[src/rtl/div_round_pack.sv]
// div_round_pack: rounding, exponent adjust and packing stage of the FP divider.
// Two-stage valid/ready pipeline: stage 1 decides the rounding increment and the
// adjusted exponent, stage 2 applies the increment, range-checks and packs.
module div_round_pack #(
   parameter int sig_width = 23,
   parameter int exp_width = 8
) (
   input  logic                             clk,
   input  logic                             resetn,
   input  logic                             in_valid,
   output logic                             in_ready,
   input  logic                             sign,
   input  logic [exp_width+1:0]             exp_pre,
   input  logic [sig_width:0]               quotient,
   input  logic                             guard_bit,
   input  logic                             round_bit,
   input  logic                             sticky_bit,
   input  logic                             count,
   input  logic                             spec_nan,
   input  logic                             spec_inf,
   input  logic                             spec_zero,
   input  logic [2:0]                       rnd_mode,
   output logic                             out_valid,
   input  logic                             out_ready,
   output logic [exp_width+sig_width:0]     result,
   output logic [3:0]                       flags
);

   localparam int EW2 = exp_width + 2;
   localparam int RW  = 1 + exp_width + sig_width;

   localparam logic [2:0] RNE = 3'd0;
   localparam logic [2:0] RTZ = 3'd1;
   localparam logic [2:0] RDN = 3'd2;
   localparam logic [2:0] RUP = 3'd3;
   localparam logic [2:0] RMM = 3'd4;

   localparam logic signed [EW2-1:0] EMAX = EW2'((1 << exp_width) - 1);

   // stage 1 state
   logic                   v1_q;
   logic                   s1_sign_q;
   logic signed [EW2-1:0]  s1_e_q;
   logic [sig_width:0]     s1_quo_q;
   logic                   s1_inc_q;
   logic                   s1_inx_q;
   logic                   s1_nan_q;
   logic                   s1_inf_q;
   logic                   s1_zero_q;
   logic [2:0]             s1_mode_q;

   // stage 2 state
   logic                   v2_q;
   logic [RW-1:0]          result_q;
   logic [3:0]             flags_q;

   logic                   s2_adv;
   logic                   s1_adv;

   assign s2_adv    = !v2_q || out_ready;
   assign s1_adv    = !v1_q || s2_adv;
   assign in_ready  = s1_adv;
   assign out_valid = v2_q;
   assign result    = result_q;
   assign flags     = flags_q;

   // stage 1 combinational: mode normalisation, increment decision, exponent adjust
   logic [2:0]             mode_d;
   logic                   inc_d;
   logic                   inx_d;
   logic signed [EW2-1:0]  e1_d;

   always_comb begin
      mode_d = (rnd_mode > RMM) ? RNE : rnd_mode;
      inx_d  = guard_bit | round_bit | sticky_bit;
      e1_d   = $signed(exp_pre) - $signed({{(EW2-1){1'b0}}, count});
      case (mode_d)
         RTZ:     inc_d = 1'b0;
         RDN:     inc_d = sign & inx_d;
         RUP:     inc_d = !sign & inx_d;
         RMM:     inc_d = guard_bit;
         default: inc_d = guard_bit & (round_bit | sticky_bit | quotient[0]);
      endcase
   end

   // stage 1 register: loads on an input transfer
   always_ff @(posedge clk or negedge resetn) begin
      if (!resetn) begin
         v1_q      <= 1'b0;
         s1_sign_q <= 1'b0;
         s1_e_q    <= '0;
         s1_quo_q  <= '0;
         s1_inc_q  <= 1'b0;
         s1_inx_q  <= 1'b0;
         s1_nan_q  <= 1'b0;
         s1_inf_q  <= 1'b0;
         s1_zero_q <= 1'b0;
         s1_mode_q <= '0;
      end else if (s1_adv) begin
         v1_q <= in_valid;
         if (in_valid) begin
            s1_sign_q <= sign;
            s1_e_q    <= e1_d;
            s1_quo_q  <= quotient;
            s1_inc_q  <= inc_d;
            s1_inx_q  <= inx_d;
            s1_nan_q  <= spec_nan;
            s1_inf_q  <= spec_inf;
            s1_zero_q <= spec_zero;
            s1_mode_q <= mode_d;
         end
      end
   end

   // stage 2 combinational: apply increment, range check, select packed result
   logic                   carry;
   logic [sig_width-1:0]   frac;
   logic signed [EW2-1:0]  e2;
   logic                   ovf;
   logic                   unf;
   logic                   ovf_inf;
   logic [RW-1:0]          inf_word;
   logic [RW-1:0]          max_word;
   logic [RW-1:0]          zero_word;
   logic [RW-1:0]          nan_word;
   logic [RW-1:0]          result_d;
   logic [3:0]             flags_d;

   always_comb begin
      // Carry out of quotient+inc only happens for an all-ones quotient; the
      // fraction then wraps to zero on its own.
      carry     = (&s1_quo_q) & s1_inc_q;
      frac      = s1_quo_q[sig_width-1:0] + {{(sig_width-1){1'b0}}, s1_inc_q};
      e2        = s1_e_q + $signed({{(EW2-1){1'b0}}, carry});
      ovf       = (e2 >= EMAX);
      unf       = e2[EW2-1] || (e2 == '0);
      ovf_inf   = (s1_mode_q == RNE) || (s1_mode_q == RMM) ||
                  ((s1_mode_q == RUP) && !s1_sign_q) ||
                  ((s1_mode_q == RDN) && s1_sign_q);
      inf_word  = {s1_sign_q, {exp_width{1'b1}}, {sig_width{1'b0}}};
      max_word  = {s1_sign_q, {(exp_width-1){1'b1}}, 1'b0, {sig_width{1'b1}}};
      zero_word = {s1_sign_q, {(exp_width+sig_width){1'b0}}};
      nan_word  = {1'b0, {exp_width{1'b1}}, 1'b1, {(sig_width-1){1'b0}}};
      result_d  = {s1_sign_q, e2[exp_width-1:0], frac};
      flags_d   = {3'b000, s1_inx_q};
      if (s1_nan_q) begin
         result_d = nan_word;
         flags_d  = 4'b1000;
      end else if (s1_inf_q) begin
         result_d = inf_word;
         flags_d  = 4'b0000;
      end else if (s1_zero_q) begin
         result_d = zero_word;
         flags_d  = 4'b0000;
      end else if (ovf) begin
         result_d = ovf_inf ? inf_word : max_word;
         flags_d  = 4'b0101;
      end else if (unf) begin
         result_d = zero_word;
         flags_d  = 4'b0011;
      end
   end

   // stage 2 register: loads on a stage 1 -> stage 2 transfer, holds while stalled
   always_ff @(posedge clk or negedge resetn) begin
      if (!resetn) begin
         v2_q     <= 1'b0;
         result_q <= '0;
         flags_q  <= '0;
      end else if (s2_adv) begin
         v2_q <= v1_q;
         if (v1_q) begin
            result_q <= result_d;
            flags_q  <= flags_d;
         end
      end
   end

endmodule

[config.mk]
export PLATFORM = asap7
export DESIGN_NAME = div_round_pack
export DESIGN_NICKNAME = d
export VERILOG_FILES = /design/src/rtl/div_round_pack.sv
export SDC_FILE = /design/constraint.sdc
export NUM_CORES = 1
export LEC_CHECK = 0
export BUFFER_PORTS_ARGS = -buffer_cell BUFx2_ASAP7_75t_R
export CORE_UTILIZATION = 35
export CORNER = BC
export CTS_CLUSTER_SIZE = 25
export DETAILED_ROUTE_END_ITERATION = 7
export SYNTH_ARGS = -nofsm -noshare
export SYNTH_HDL_FRONTEND = slang
export SYNTH_SLANG_ARGS = --single-unit
[constraint.sdc]
# times in ps, capacitances in fF
create_clock -name clk -period 310 [get_ports clk]
set_input_delay 15.5 -clock clk [delete_from_list [all_inputs] [get_ports clk]]
set_output_delay 15.5 -clock clk [all_outputs]
set_load 5 [all_outputs]
=== Yosys cells after proc, flatten, opt, wreduce, memory -nomap -nowiden ===
Index checks and enable logic that the tools add are counted.

* Add/subtract/negate cells: 3
* Multipliers: 0
* Divide/modulo/power cells: 0
* $lt $le $gt $ge: 2
* Equality and inequality tests: 7
* Shift-type cells: 0
* Multiplexer cells: 13
* Bitwise logic cells: 8
* Reduce and logical (&&, ||, !) cells: 17

{| class="wikitable"
|+ Operator list
! cell !! number
|-
| $mux 31 || 4
|-
| $mux 32 || 1
|-
| $mux 24 || 1
|-
| $reduce_and 24->1 || 1
|-
| $add 23x1->23 || 1
|-
| $eq 3x2->1 const B || 4
|-
| $mux 3 || 4
|-
| $add 10x2->10 || 1
|-
| $ge 10x9->1 const B || 1
|-
| $logic_not 10->1 || 1
|-
| $sub 10x2->10 || 1
|-
| $eq 3x3->1 const B || 2
|-
| $logic_or 1x1->1 || 6
|-
| $and 1x1->1 || 4
|-
| $logic_not 1->1 || 4
|-
| $mux 4 || 1
|-
| $or 1x1->1 || 4
|-
| $pmux 1 s4 || 1
|-
| $reduce_and 2->1 || 2
|-
| $eq 3x1->1 const B || 1
|-
| $gt 3x3->1 const B || 1
|-
| $logic_not 3->1 || 1
|-
| $logic_and 1x1->1 || 2
|-
| $mux 2 || 1
|}

* Register bits: 81
* Latch bits: 0
* Memory bits (writable): 0
* ROM bits: 0
* Input port bits: 49
* Output and inout port bits: 38
* Memories kept: 0

=== Longest topological paths before layout ===
Gate-level depths: netlist (run 1).

* Depth after elaboration: 10
* Depth in mapped cells: 9
* Mapped depth without buffers: 7

=== Worst setup path before layout (run 1) ===
Ideal clock, no wire load.

* Kind: register -> register
* Start point: reg s1_quo_q[0]
* End point: reg result_q[21] (netlist: result[21])
* Setup time: 15.5 ps
* Arrival: 264.1 ps
* Required time: 294.5 ps
* Path slack: 30.5 ps
* Cell stages (with the launch flop): 8
* Cell sequence: DFFASRHQNx1 > OR4x1 > OR4x1 > OR5x1 > OR4x1 > XNOR2x1 > OR4x1 > AOI22x1

* Word-level cells in the longest chain between the ends: 10
* Elaborated cells between the ends (all ways): 12

{| class="wikitable"
|+ Ends and longest elaborated chain
! item !! line !! text
|-
| start, declared || 44 || <nowiki>logic [sig_width:0] s1_quo_q;</nowiki>
|-
| start signal, assigned || 104 || <nowiki>s1_quo_q <= quotient;</nowiki>
|-
| branches (longest 6 deep; another with $add 10x2->10) || n/a ||
|-
| $mux 31 * || 155 || <nowiki>end else if (ovf) begin</nowiki>
|-
| $mux 31 * || 152 || <nowiki>end else if (s1_zero_q) begin</nowiki>
|-
| $mux 31 * || 149 || <nowiki>end else if (s1_inf_q) begin</nowiki>
|-
| $mux 32 * || 146 || <nowiki>if (s1_nan_q) begin</nowiki>
|-
| end signal, assigned || 173 || <nowiki>result_q <= result_d;</nowiki>
|-
| end, declared || 54 || <nowiki>logic [RW-1:0] result_q;</nowiki>
|}

Every way passes the cells marked *.
A chain may end at the register's enable or synchronous reset.

=== Final worst setup path (run 1) ===
* Start point: reg s1_quo_q[4]
* End point: reg result_q[6] (netlist: result[6])

Same word-level chain as after synthesis.

==> impl_metrics.csv, run 1 <==
group,metric,value,unit
run_status,status,"finished with violations",
run_status,violations,"negative hold slack",
sta,worst_pin_slew,176,ps
sta,slew_headroom,45.0,%
cts,numCtsBuffers,9,
cts,cts.clk_slew.worst_paths,18,ps
logic_synthesis,yosysSeqAreaShare,45.8,%
grt,grt_pass1_wl,2360,microns
power_and_ir_drop,p_int,0.712,mW
placed_design,port_buffers,86,
critical_path,r2r_slack,15,ps
cts,clk_latency,48,ps
logic_synthesis,avgSynthCellArea,0.146,sq um
critical_path,rr_endpoint,"result[6]",
sta,setup_tns,0,ps
cells_and_area,fillers,989,
logic_synthesis,synth_commonest_cells,"81 x DFFASRHQNx1, 47 x INVx1, 38 x AO21x1, 32 x NOR2x1, 27 x NAND2x1",
floorplan,dieArea,251,sq um
drt,dr_total_vias,5195,
sta,finalCriticalPeriod,295,ps
drt,wl_m4,105,microns
power_and_ir_drop,comb_power_share,36.3,%
power_and_ir_drop,leakage,44.1,nW
critical_path,worstReg2RegStart,"s1_quo_q[4]",
cts,cts_tree,"done",
power_and_ir_drop,power_density,12600,nW/um^2
logic_synthesis,yosys.area.top_type,"DFFASRHQNx1",
critical_path,reg2reg_depth,7,
drt,drc,0,
critical_path,cp_data_arrival_time,331,ps
floorplan,core.rowCount,50,
drt,dr.pass1.iters,4,
cells_and_area,final_area,88.5,sq um
logic_synthesis,async_flop_share,100,%
critical_path,cp_max_fo,12,
drt,wl_m3,677,microns
cells_and_area,drive_gt1_share,42.0,%
placed_design,gp_congestion,0.559,
logic_synthesis,synth_area,67.0,sq um
sta,setup_violations,0,
drt,drtAntennaViolNets,0,
floorplan,initial_core_util,36.0,%
cells_and_area,antenna_cells,0,
logic_synthesis,ys_top_cells_by_area,"DFFASRHQNx1 46%, AO21x1 5.0%, NOR2x1 4.2%",
drt,wire_per_inst,1.76,microns
cts,h-tree-depth,3,
floorplan,die-width,15.8,microns
sta,fin_crit_sh,95.3,%
power_and_ir_drop,p_clk_share,23.7,%
drt,first_iter_violations,126,
cts,cts_resized,0,
cells_and_area,area_delta_synth_final,32.0,%
logic_synthesis,synth_seq_cells,81,
power_and_ir_drop,switchingPower,0.405,mW
sta,hold_slack,-0.550,ps
power_and_ir_drop,seqPwrFrac,40.0,%
logic_synthesis,synth_cell_types,36,
logic_synthesis,netlist.area_leader.share,45.8,%
sta,max_freq,3.39,GHz
floorplan,fp.dieH,15.8,microns
grt,grt_pass1_vias,4844,
floorplan,core,186,sq um
job,maxCapViolCount,0,
drt,viasPerCell,6.24,
cts,clock_sinks,81,
grt,grt_max_degree,82,
logic_synthesis,synth-main-ff-cell,"DFFASRHQNx1",
placed_design,dpl.hpwl,1120,microns
grt,grt_usage,7.43,%
power_and_ir_drop,peakVddDrop,0.00272,V
grt,grt_remaining_overflow,0,
sta,slew_violations,0,
drt,drt-total-wl,1470,microns
sta,rsz0062_at_grt,"no",
critical_path,start_kind,"register",
drt,m2Wirelength,628,microns
sta,clock-skew-final,3.20,ps
critical_path,crit_path_start,"s1_quo_q[4]",
logic_synthesis,yosysMostFrequentCell,"DFFASRHQNx1",
critical_path,path_class,"reg2reg",
floorplan,io-pin-count,87,
cts,clock_path_buffers,2,
critical_path,end_kind,"register",
min_path,hold_class,"in2async",
cts,cts_root_buf,"BUFx4",
placed_design,postPlaceCellArea,80.2,sq um
power_and_ir_drop,swShare,36.2,%
critical_path,required,346,ps
logic_synthesis,syn-instance-count,460,
sta,hold_viol,1,
cts,cts_setup_buffers,0,
logic_synthesis,synth_warnings,1,
cells_and_area,final_nets,777,
-- cell type report --
cell class,instances,area [sq um],share of cell area [%]
tie,81,3.54,4.00
clock inverter,4,0.292,0.330
timing repair buffer,196,14.7,16.6
inverter,47,2.06,2.32
tap,100,2.92,3.30
clock buffer,12,1.50,1.70
sequential,81,30.7,34.7
multi-input combinational,312,32.8,37.0
-- state kept, by name (all words and copies together), names as in the netlist, 3 cells and up --
register / flops
s1_mode_q: 3
s1_quo_q: 24
result: 32
s1_e_q: 10
flags: 4
-- power groups by stage --
stage / Clock, mW / Sequential [mW] / Combinational, mW
after floorplan: 0 / 0.458 / 0.277
after global placement: 0 / 0.455 / 0.378
after detailed placement: 0 / 0.456 / 0.380
after CTS: 0.267 / 0.448 / 0.404
after global routing: 0.280 / 0.451 / 0.424
final: 0.265 / 0.447 / 0.405
-- worst max-delay path by stage --
stage	endpoint	slack, ps	depth (start not counted)
after floorplan	result[21]	30	7
after global placement	result[9]	25	7
after detailed placement	result[6]	20	7
after CTS	result[6]	16	7
after global routing	result[3]	8	7
final	result[6]	15	7
-- through the flow --
step	util, %	std cells	power [mW]	setup slack (ps)
final	47.6	833	1.12	14.7
after global routing	47.6	833	1.15	7.64
after CTS	47.3	826	1.12	16.3
after detailed placement	43.1	728	0.837	19.9
after global placement	43.1	728	0.834	25.1
after floorplan	-	540	0.735	30.5
-- repair_timing --
item                                    4_1_cts  5_1_grt
endpoints found under the setup margin        0        0
hold buffers                                 82        7
hold endpoints to repair                    124        7
-- cells by family after synthesis --
group / count (synthesis) / synth area share, %
AO/OA/AOI/OAI: 111 / 19.0
XOR/XNOR: 21 / 5.07
adder cells (fa/ha/maj): 1 / 0.196
buffers and inverters: 66 / 5.22
flip-flops: 81 / 45.8
other: 1 / 0.0653
AND/OR/NAND/NOR: 179 / 24.6
-- cell usage in the layout (no fill, tap or decap), types with 2 or more instances in the layout --
cell type | netlist | layout
BUFx2 | 17 | 175
DFFASRHQNx1 | 81 | 81
TIEHIx1 | 1 | 81
INVx1 | 47 | 47
AO21x1 | 38 | 38
NOR2x1 | 32 | 32
NAND2x1 | 27 | 27
OR2x2 | 22 | 22
AND3x1 | 21 | 21
OR3x1 | 20 | 20
AND2x2 | 20 | 20
OAI21x1 | 19 | 19
BUFx3 | 1 | 19
OR4x1 | 15 | 15
OA21x2 | 15 | 15
OA22x2 | 12 | 12
XNOR2x2 | 11 | 11
BUFx4 | 0 | 9
XOR2x2 | 8 | 8
OAI22x1 | 8 | 8
AND4x1 | 7 | 7
AOI21x1 | 6 | 6
AND5x1 | 6 | 6
OR5x1 | 4 | 4
AO22x1 | 4 | 4
INVx3 | 0 | 4
AO211x2 | 3 | 3
AO32x1 | 3 | 3
AND3x2 | 2 | 2
XNOR2x1 | 2 | 2
BUFx8 | 0 | 2
BUFx6f | 0 | 2
-- layer usage --
metal  vias to the layer above  track usage (%)  share of wire (%)
M7                           -                0                  0
M6                           0                0                  0
M5                           0             2.79                3.9
M4                          54             1.78                7.1
M3                         249             13.4                 46
M2                        2857             18.6                 43
M1                        2035                -                  -
-- worst max-delay path, stage by stage, from the launching register on --
cell and delay (ps):
DFFASRHQNx1 60, OR4x1 31, OR4x1 40, OR3x1 39, NAND2x1 20, OA21x2 32, AND3x2 33, AO211x2 25
(Power assumes the default switching activity.)
==> run 2, diff against run 1 <==
--- a/config.mk
+++ b/config.mk
@@ -6,10 +6,11 @@
 export NUM_CORES = 1
 export LEC_CHECK = 0
 export BUFFER_PORTS_ARGS = -buffer_cell BUFx2_ASAP7_75t_R
-export CORE_UTILIZATION = 35
+export CORE_UTILIZATION = 55
 export CORNER = BC
 export CTS_CLUSTER_SIZE = 25
 export DETAILED_ROUTE_END_ITERATION = 7
+export PLACE_DENSITY = 0.79
 export SYNTH_ARGS = -nofsm -noshare
 export SYNTH_HDL_FRONTEND = slang
 export SYNTH_SLANG_ARGS = --single-unit
==> run 2 against run 1 <==
Against the previous run: the flow now finishes without violations; clock skew is essentially flat; sequential cell count unchanged; combinational power is 1% lower; critical endpoint is now result[4]; largest cell class unchanged; highest routed layer unchanged.
==> impl_metrics.csv, run 2 (synthesis gave the netlist of run 1 again) <==
group,metric,value,unit
cells_and_area,final_nets,760,
run_status,status,"completed",
critical_path,required,343,ps
power_and_ir_drop,peakVddDrop,0.00584,V
floorplan,dieArea,170,sq um
drt,drtAntennaViolNets,0,
critical_path,cp_max_fo,7,
sta,clock-skew-final,3.18,ps
critical_path,cp-endpoint,"result[4]",
job,maxCapViolCount,0,
placed_design,dp.cells,706,
sta,fin_crit_sh,94.1,%
grt,grt_max_degree,51,
cells_and_area,drive_gt1_share,40.6,%
cts,cts_root_buf,"BUFx4",
critical_path,r2r_slack,18,ps
drt,drt-total-wl,1490,microns
drt,wl_m4,195,microns
sta,slew_headroom,46.3,%
critical_path,path_class,"reg2reg",
sta,slew_violations,0,
floorplan,fp.dieH,13.0,microns
critical_path,critPathMaxStageDelay,57,ps
sta,hold_slack,0.544,ps
cts,cts_tree,"done",
critical_path,crit_path_cell_trace,"OR4x1 -> OR4x1 -> OR3x1 -> AND3x2 -> OA21x2 -> OR3x1 -> OAI22x1",
power_and_ir_drop,leakage,42.9,nW
sta,setup_tns,0,ps
cts,clock_path_buffers,2,
drt,m2Wirelength,522,microns
critical_path,path_buf_inv,0,
drt,wire_per_inst,1.87,microns
critical_path,crit_family,"simple AND/OR/NAND/NOR gates",
sta,setup_violations,0,
cts,clock_sinks,81,
grt,grt_usage,11.1,%
grt,grt_remaining_overflow,0,
placed_design,dpl.hpwl,1090,microns
floorplan,io-pin-count,87,
grt,grt_pass1_wl,2390,microns
drt,dr_total_vias,5301,
cells_and_area,final_cell_mix,"163 x BUFx2, 81 x DFFASRHQNx1, 81 x TIEHIx1",
floorplan,initial_core_util,56.6,%
drt,dr.pass1.iters,4,
floorplan,die-width,13.0,microns
drt,first_iter_violations,174,
critical_path,cp_data_arrival_time,325,ps
cts,numCtsBuffers,9,
critical_path,start_kind,"register",
min_path,hold_class,"in2reg",
sta,max_freq,3.43,GHz
sta,rsz0062_at_grt,"no",
cells_and_area,layout_commonest_cell,"BUFx2",
drt,drc,0,
drt,viasPerCell,6.67,
cts,h-tree-depth,3,
placed_design,port_buffers,86,
cells_and_area,area_delta_synth_final,28.6,%
sta,finalCriticalPeriod,292,ps
cts,clk_latency,48,ps
critical_path,worstReg2RegStart,"s1_quo_q[5]",
critical_path,crit_path_start,"s1_quo_q[5]",
grt,grt_pass1_vias,4850,
sta,hold_viol,0,
drt,wl_m3,721,microns
cts,cts.clk_slew.worst_paths,18,ps
power_and_ir_drop,power_density,12400,nW/um^2
cells_and_area,antenna_cells,0,
cells_and_area,instances_no_fill,795,
cells_and_area,final_util,72.8,%
cts,cts_resized,0,
critical_path,slowest_stage,"DFFASRHQNx1",
cells_and_area,fillers,592,
floorplan,core,118,sq um
cts,cts_setup_buffers,0,
critical_path,crit_cells,7,
critical_path,end_kind,"register",
sta,worst_pin_slew,172,ps
cts,hold_buffers,73,
placed_design,gp_congestion,0.567,
cells_and_area,largest_reg_flops,32,
critical_path,reg2reg_depth,7,
floorplan,core.rowCount,40,
critical_path,rr_endpoint,"result[4]",
## run 2: metal layers
metal | part of all wire (%) | vias to the layer above | global-route usage [%]
M5 | 3.2 | 0 | 3.59
M1 | - | 2003 | -
M2 | 35 | 2830 | 26.8
M4 | 13 | 53 | 3.12
M6 | 0 | 0 | 0
M3 | 49 | 415 | 21.5
M7 | 0 | - | 0
## run 2: area by class of cell
cell class	instances	area, sq um	area share (%)
multi-input combinational	312	32.8	38.0
inverter	47	2.06	2.38
clock inverter	3	0.219	0.254
tap	80	2.33	2.71
clock buffer	12	1.14	1.32
timing repair buffer	179	13.4	15.6
sequential	81	30.7	35.6
tie	81	3.54	4.11
## run 2: worst min-delay path by stage
stage | start | cells past startpoint | endpoint | slack, ps
3_5_place_dp | out_ready | 2 | out_valid | 26
3_3_place_gp | out_ready | 2 | out_valid | 26
6_report | exp_pre[4] | 4 | s1_e_q[5] | 0.5
5_1_grt | quotient[4] | 4 | s1_quo_q[4] | 0.4
4_1_cts | exp_pre[2] | 4 | s1_e_q[2] | 0.06
2_1_floorplan | resetn | 0 | flags[0] | -1
## run 2: worst min-delay path, delay by kind of cell
kind | cells | cell delay, ps
compound gates | 2 | 15
buf+inv | 1 | 14
simple gates | 1 | 18
## run 2: power breakdown
group / total [mW] / internal [mW] / switching (mW)
combinational: 0.401 / 0.185 / 0.216
clock: 0.218 / 0.0866 / 0.132
sequential: 0.448 / 0.396 / 0.0517
total: 1.07 / 0.668 / 0.400
## run 2: per-stage QoR
stage          worst slack, ps  total power, mW  cell area [sq um]
2_1_floorplan             30.5            0.735               70.5
3_3_place_gp              29.6            0.828               79.4
3_5_place_dp              24.0            0.835               79.4
4_1_cts                   20.8             1.07               86.1
5_1_grt                   11.5             1.10               86.2
6_report                  18.3             1.07               86.2
==> run 3, diff against run 2 <==
==> config.mk (replaced) <==
export PLATFORM = asap7
export DESIGN_NAME = div_round_pack
export DESIGN_NICKNAME = d
export VERILOG_FILES = /design/src/rtl/div_round_pack.sv
export SDC_FILE = /design/constraint.sdc
export NUM_CORES = 1
export LEC_CHECK = 0
export CAP_MARGIN = 20
export CORE_UTILIZATION = 55
export CORNER = BC
export CTS_CLUSTER_SIZE = 25
export DETAILED_ROUTE_END_ITERATION = 7
export DONT_BUFFER_PORTS = 1
export PLACE_DENSITY = 0.73
export SYNTH_ARGS = -nofsm -noshare
export SYNTH_HDL_FRONTEND = slang
export SYNTH_SLANG_ARGS = --single-unit
==> run 3 against run 2 <==
Against the previous run: the run now ends with negative hold slack unresolved; non-clock buffer count fell by 21; sequential power fell by 0.9%; global-route usage fell by 0.36 points; sequential cell count did not move; clock power rose by 27%; worst hold slack got worse by 6.7 ps; combinational power fell by 1%; wire length fell by 2.2%; count of clock-buffer cells in the layout rose by 1; critical path depth did not move; largest power group unchanged.
==> impl_metrics.csv, run 3 (synthesis gave the netlist of run 1 again) <==
group,metric,value,unit
drt,first_iter_violations,120,
sta,fin_crit_sh,93.5,%
placed_design,gp_congestion,0.560,
power_and_ir_drop,leakage,42.5,nW
placed_design,port_buffers,0,
sta,finalCriticalPeriod,290,ps
power_and_ir_drop,p_int,0.716,mW
placed_design,dpl.hpwl,1000,microns
power_and_ir_drop,p_clk_share,24.7,%
grt,grt_usage,10.8,%
power_and_ir_drop,power,1.12,mW
critical_path,rr_endpoint,"result[6]",
floorplan,io-pin-count,87,
floorplan,core,118,sq um
cts,clock_path_buffers,2,
power_and_ir_drop,power_density,13100,nW/um^2
run_status,status,"finished with violations",
cells_and_area,antenna_cells,0,
cells_and_area,final_area,85.4,sq um
cells_and_area,final_cell_mix,"133 x BUFx2, 81 x DFFASRHQNx1, 81 x TIEHIx1",
cts,clk_latency,48,ps
cts,clock_sinks,81,
job,maxCapViolCount,0,
sta,rsz0062_at_grt,"no",
cells_and_area,largest_reg_flops,32,
drt,drtAntennaViolNets,0,
cts,cts_tree,"done",
power_and_ir_drop,swShare,35.8,%
sta,slew_violations,0,
cells_and_area,final_nets,739,
critical_path,reg2reg_depth,7,
sta,setup_tns,0,ps
cells_and_area,drive_gt1_share,38.8,%
grt,grt_pass1_wl,2330,microns
sta,worst_pin_slew,229,ps
drt,wire_per_inst,1.88,microns
power_and_ir_drop,switchingPower,0.399,mW
critical_path,worstReg2RegStart,"s1_quo_q[1]",
sta,slew_headroom,28.4,%
floorplan,die-width,13.0,microns
placed_design,dp.cells,624,
floorplan,fp.dieH,13.0,microns
floorplan,core.rowCount,40,
grt,grt_max_degree,82,
cells_and_area,area_delta_synth_final,27.5,%
critical_path,end_kind,"register",
critical_path,required,344,ps
power_and_ir_drop,comb_power_share,35.5,%
floorplan,initial_core_util,56.6,%
cts,cts.clk_slew.worst_paths,18,ps
floorplan,dieArea,170,sq um
sta,hold_viol,4,
drt,dr.pass1.iters,3,
cts,cts_root_buf,"BUFx4",
critical_path,cp_max_fo,12,
run_status,violations,"negative hold slack",
critical_path,start_kind,"register",
critical_path,r2r_slack,20,ps
drt,viasPerCell,6.69,
drt,drc,0,
min_path,hold_class,"in2async",
cells_and_area,fillers,592,
grt,grt_remaining_overflow,0,
cts,h-tree-depth,3,
drt,drt-total-wl,1450,microns
power_and_ir_drop,peakVddDrop,0.00613,V
grt,grt_pass1_vias,4861,
sta,max_freq,3.45,GHz
power_and_ir_drop,seqPwrFrac,39.8,%
sta,clock-skew-final,3.86,ps
cts,numCtsBuffers,9,
critical_path,path_class,"reg2reg",
cells_and_area,layout_commonest_cell,"BUFx2",
cells_and_area,instances_no_fill,775,
critical_path,cp_data_arrival_time,324,ps
sta,hold_slack,-6.17,ps
placed_design,postPlaceCellArea,73.5,sq um
drt,dr_total_vias,5188,
sta,setup_violations,0,
-- run 3: stage by stage --
stage | worst slack, ps | hold WS, ps | util (%)
2_1_floorplan | 30.5 | -1.40 | -
3_3_place_gp | 29.0 | 3.41 | 62.1
3_5_place_dp | 25.6 | 0.921 | 62.1
4_1_cts | 21.7 | -9.23 | 71.8
5_1_grt | 13.4 | 0.234 | 72.2
6_report | 20.2 | -6.17 | 72.2
-- run 3: layout make-up --
type	instances	area (sq um)	share of cell area [%]
sequential	81	30.7	35.9
clock buffer	13	1.68	1.96
tap	80	2.33	2.73
timing repair buffer	158	12.1	14.2
clock inverter	3	0.248	0.290
tie	81	3.54	4.15
multi-input combinational	312	32.8	38.3
inverter	47	2.06	2.41
-- run 3: worst max path at each step --
stage | startpoint | endpoint | cells past startpoint
2_1_floorplan | s1_quo_q[0] | result[21] | 7
3_3_place_gp | s1_quo_q[1] | result[6] | 7
3_5_place_dp | s1_quo_q[1] | result[6] | 7
4_1_cts | s1_quo_q[1] | result[18] | 7
5_1_grt | s1_quo_q[1] | result[18] | 7
6_report | s1_quo_q[1] | result[6] | 7
-- run 3: power by group through the flow --
stage / Combinational, mW / Sequential (mW) / Clock (mW)
after floorplan: 0.277 / 0.458 / 0
after global placement: 0.327 / 0.451 / 0
after detailed placement: 0.329 / 0.452 / 0
after CTS: 0.391 / 0.443 / 0.277
after global routing: 0.413 / 0.447 / 0.288
final: 0.396 / 0.444 / 0.276
-- run 3: per-layer routing --
layer,wire (microns),part of all wire (%),track usage [%]
M7,0,0,0
M5,46,3.2,3.22
M2,525,36,25.9
M3,692,48,21.0
M4,190,13,2.93
M6,0,0,0
-- run 3: critical path, cell delays in order, from the launching register on --
cell and delay (ps):
DFFASRHQNx1 56, OR4x1 39, OR4x1 36, OR3x1 35, NAND2x1 20, OA21x2 31
AND3x2 33, AO211x2 25
-- run 3: what timing repair did --
action,4_1_cts,5_1_grt
hold buffers,129,6
setup buffers,0,0
hold endpoints to repair,126,6
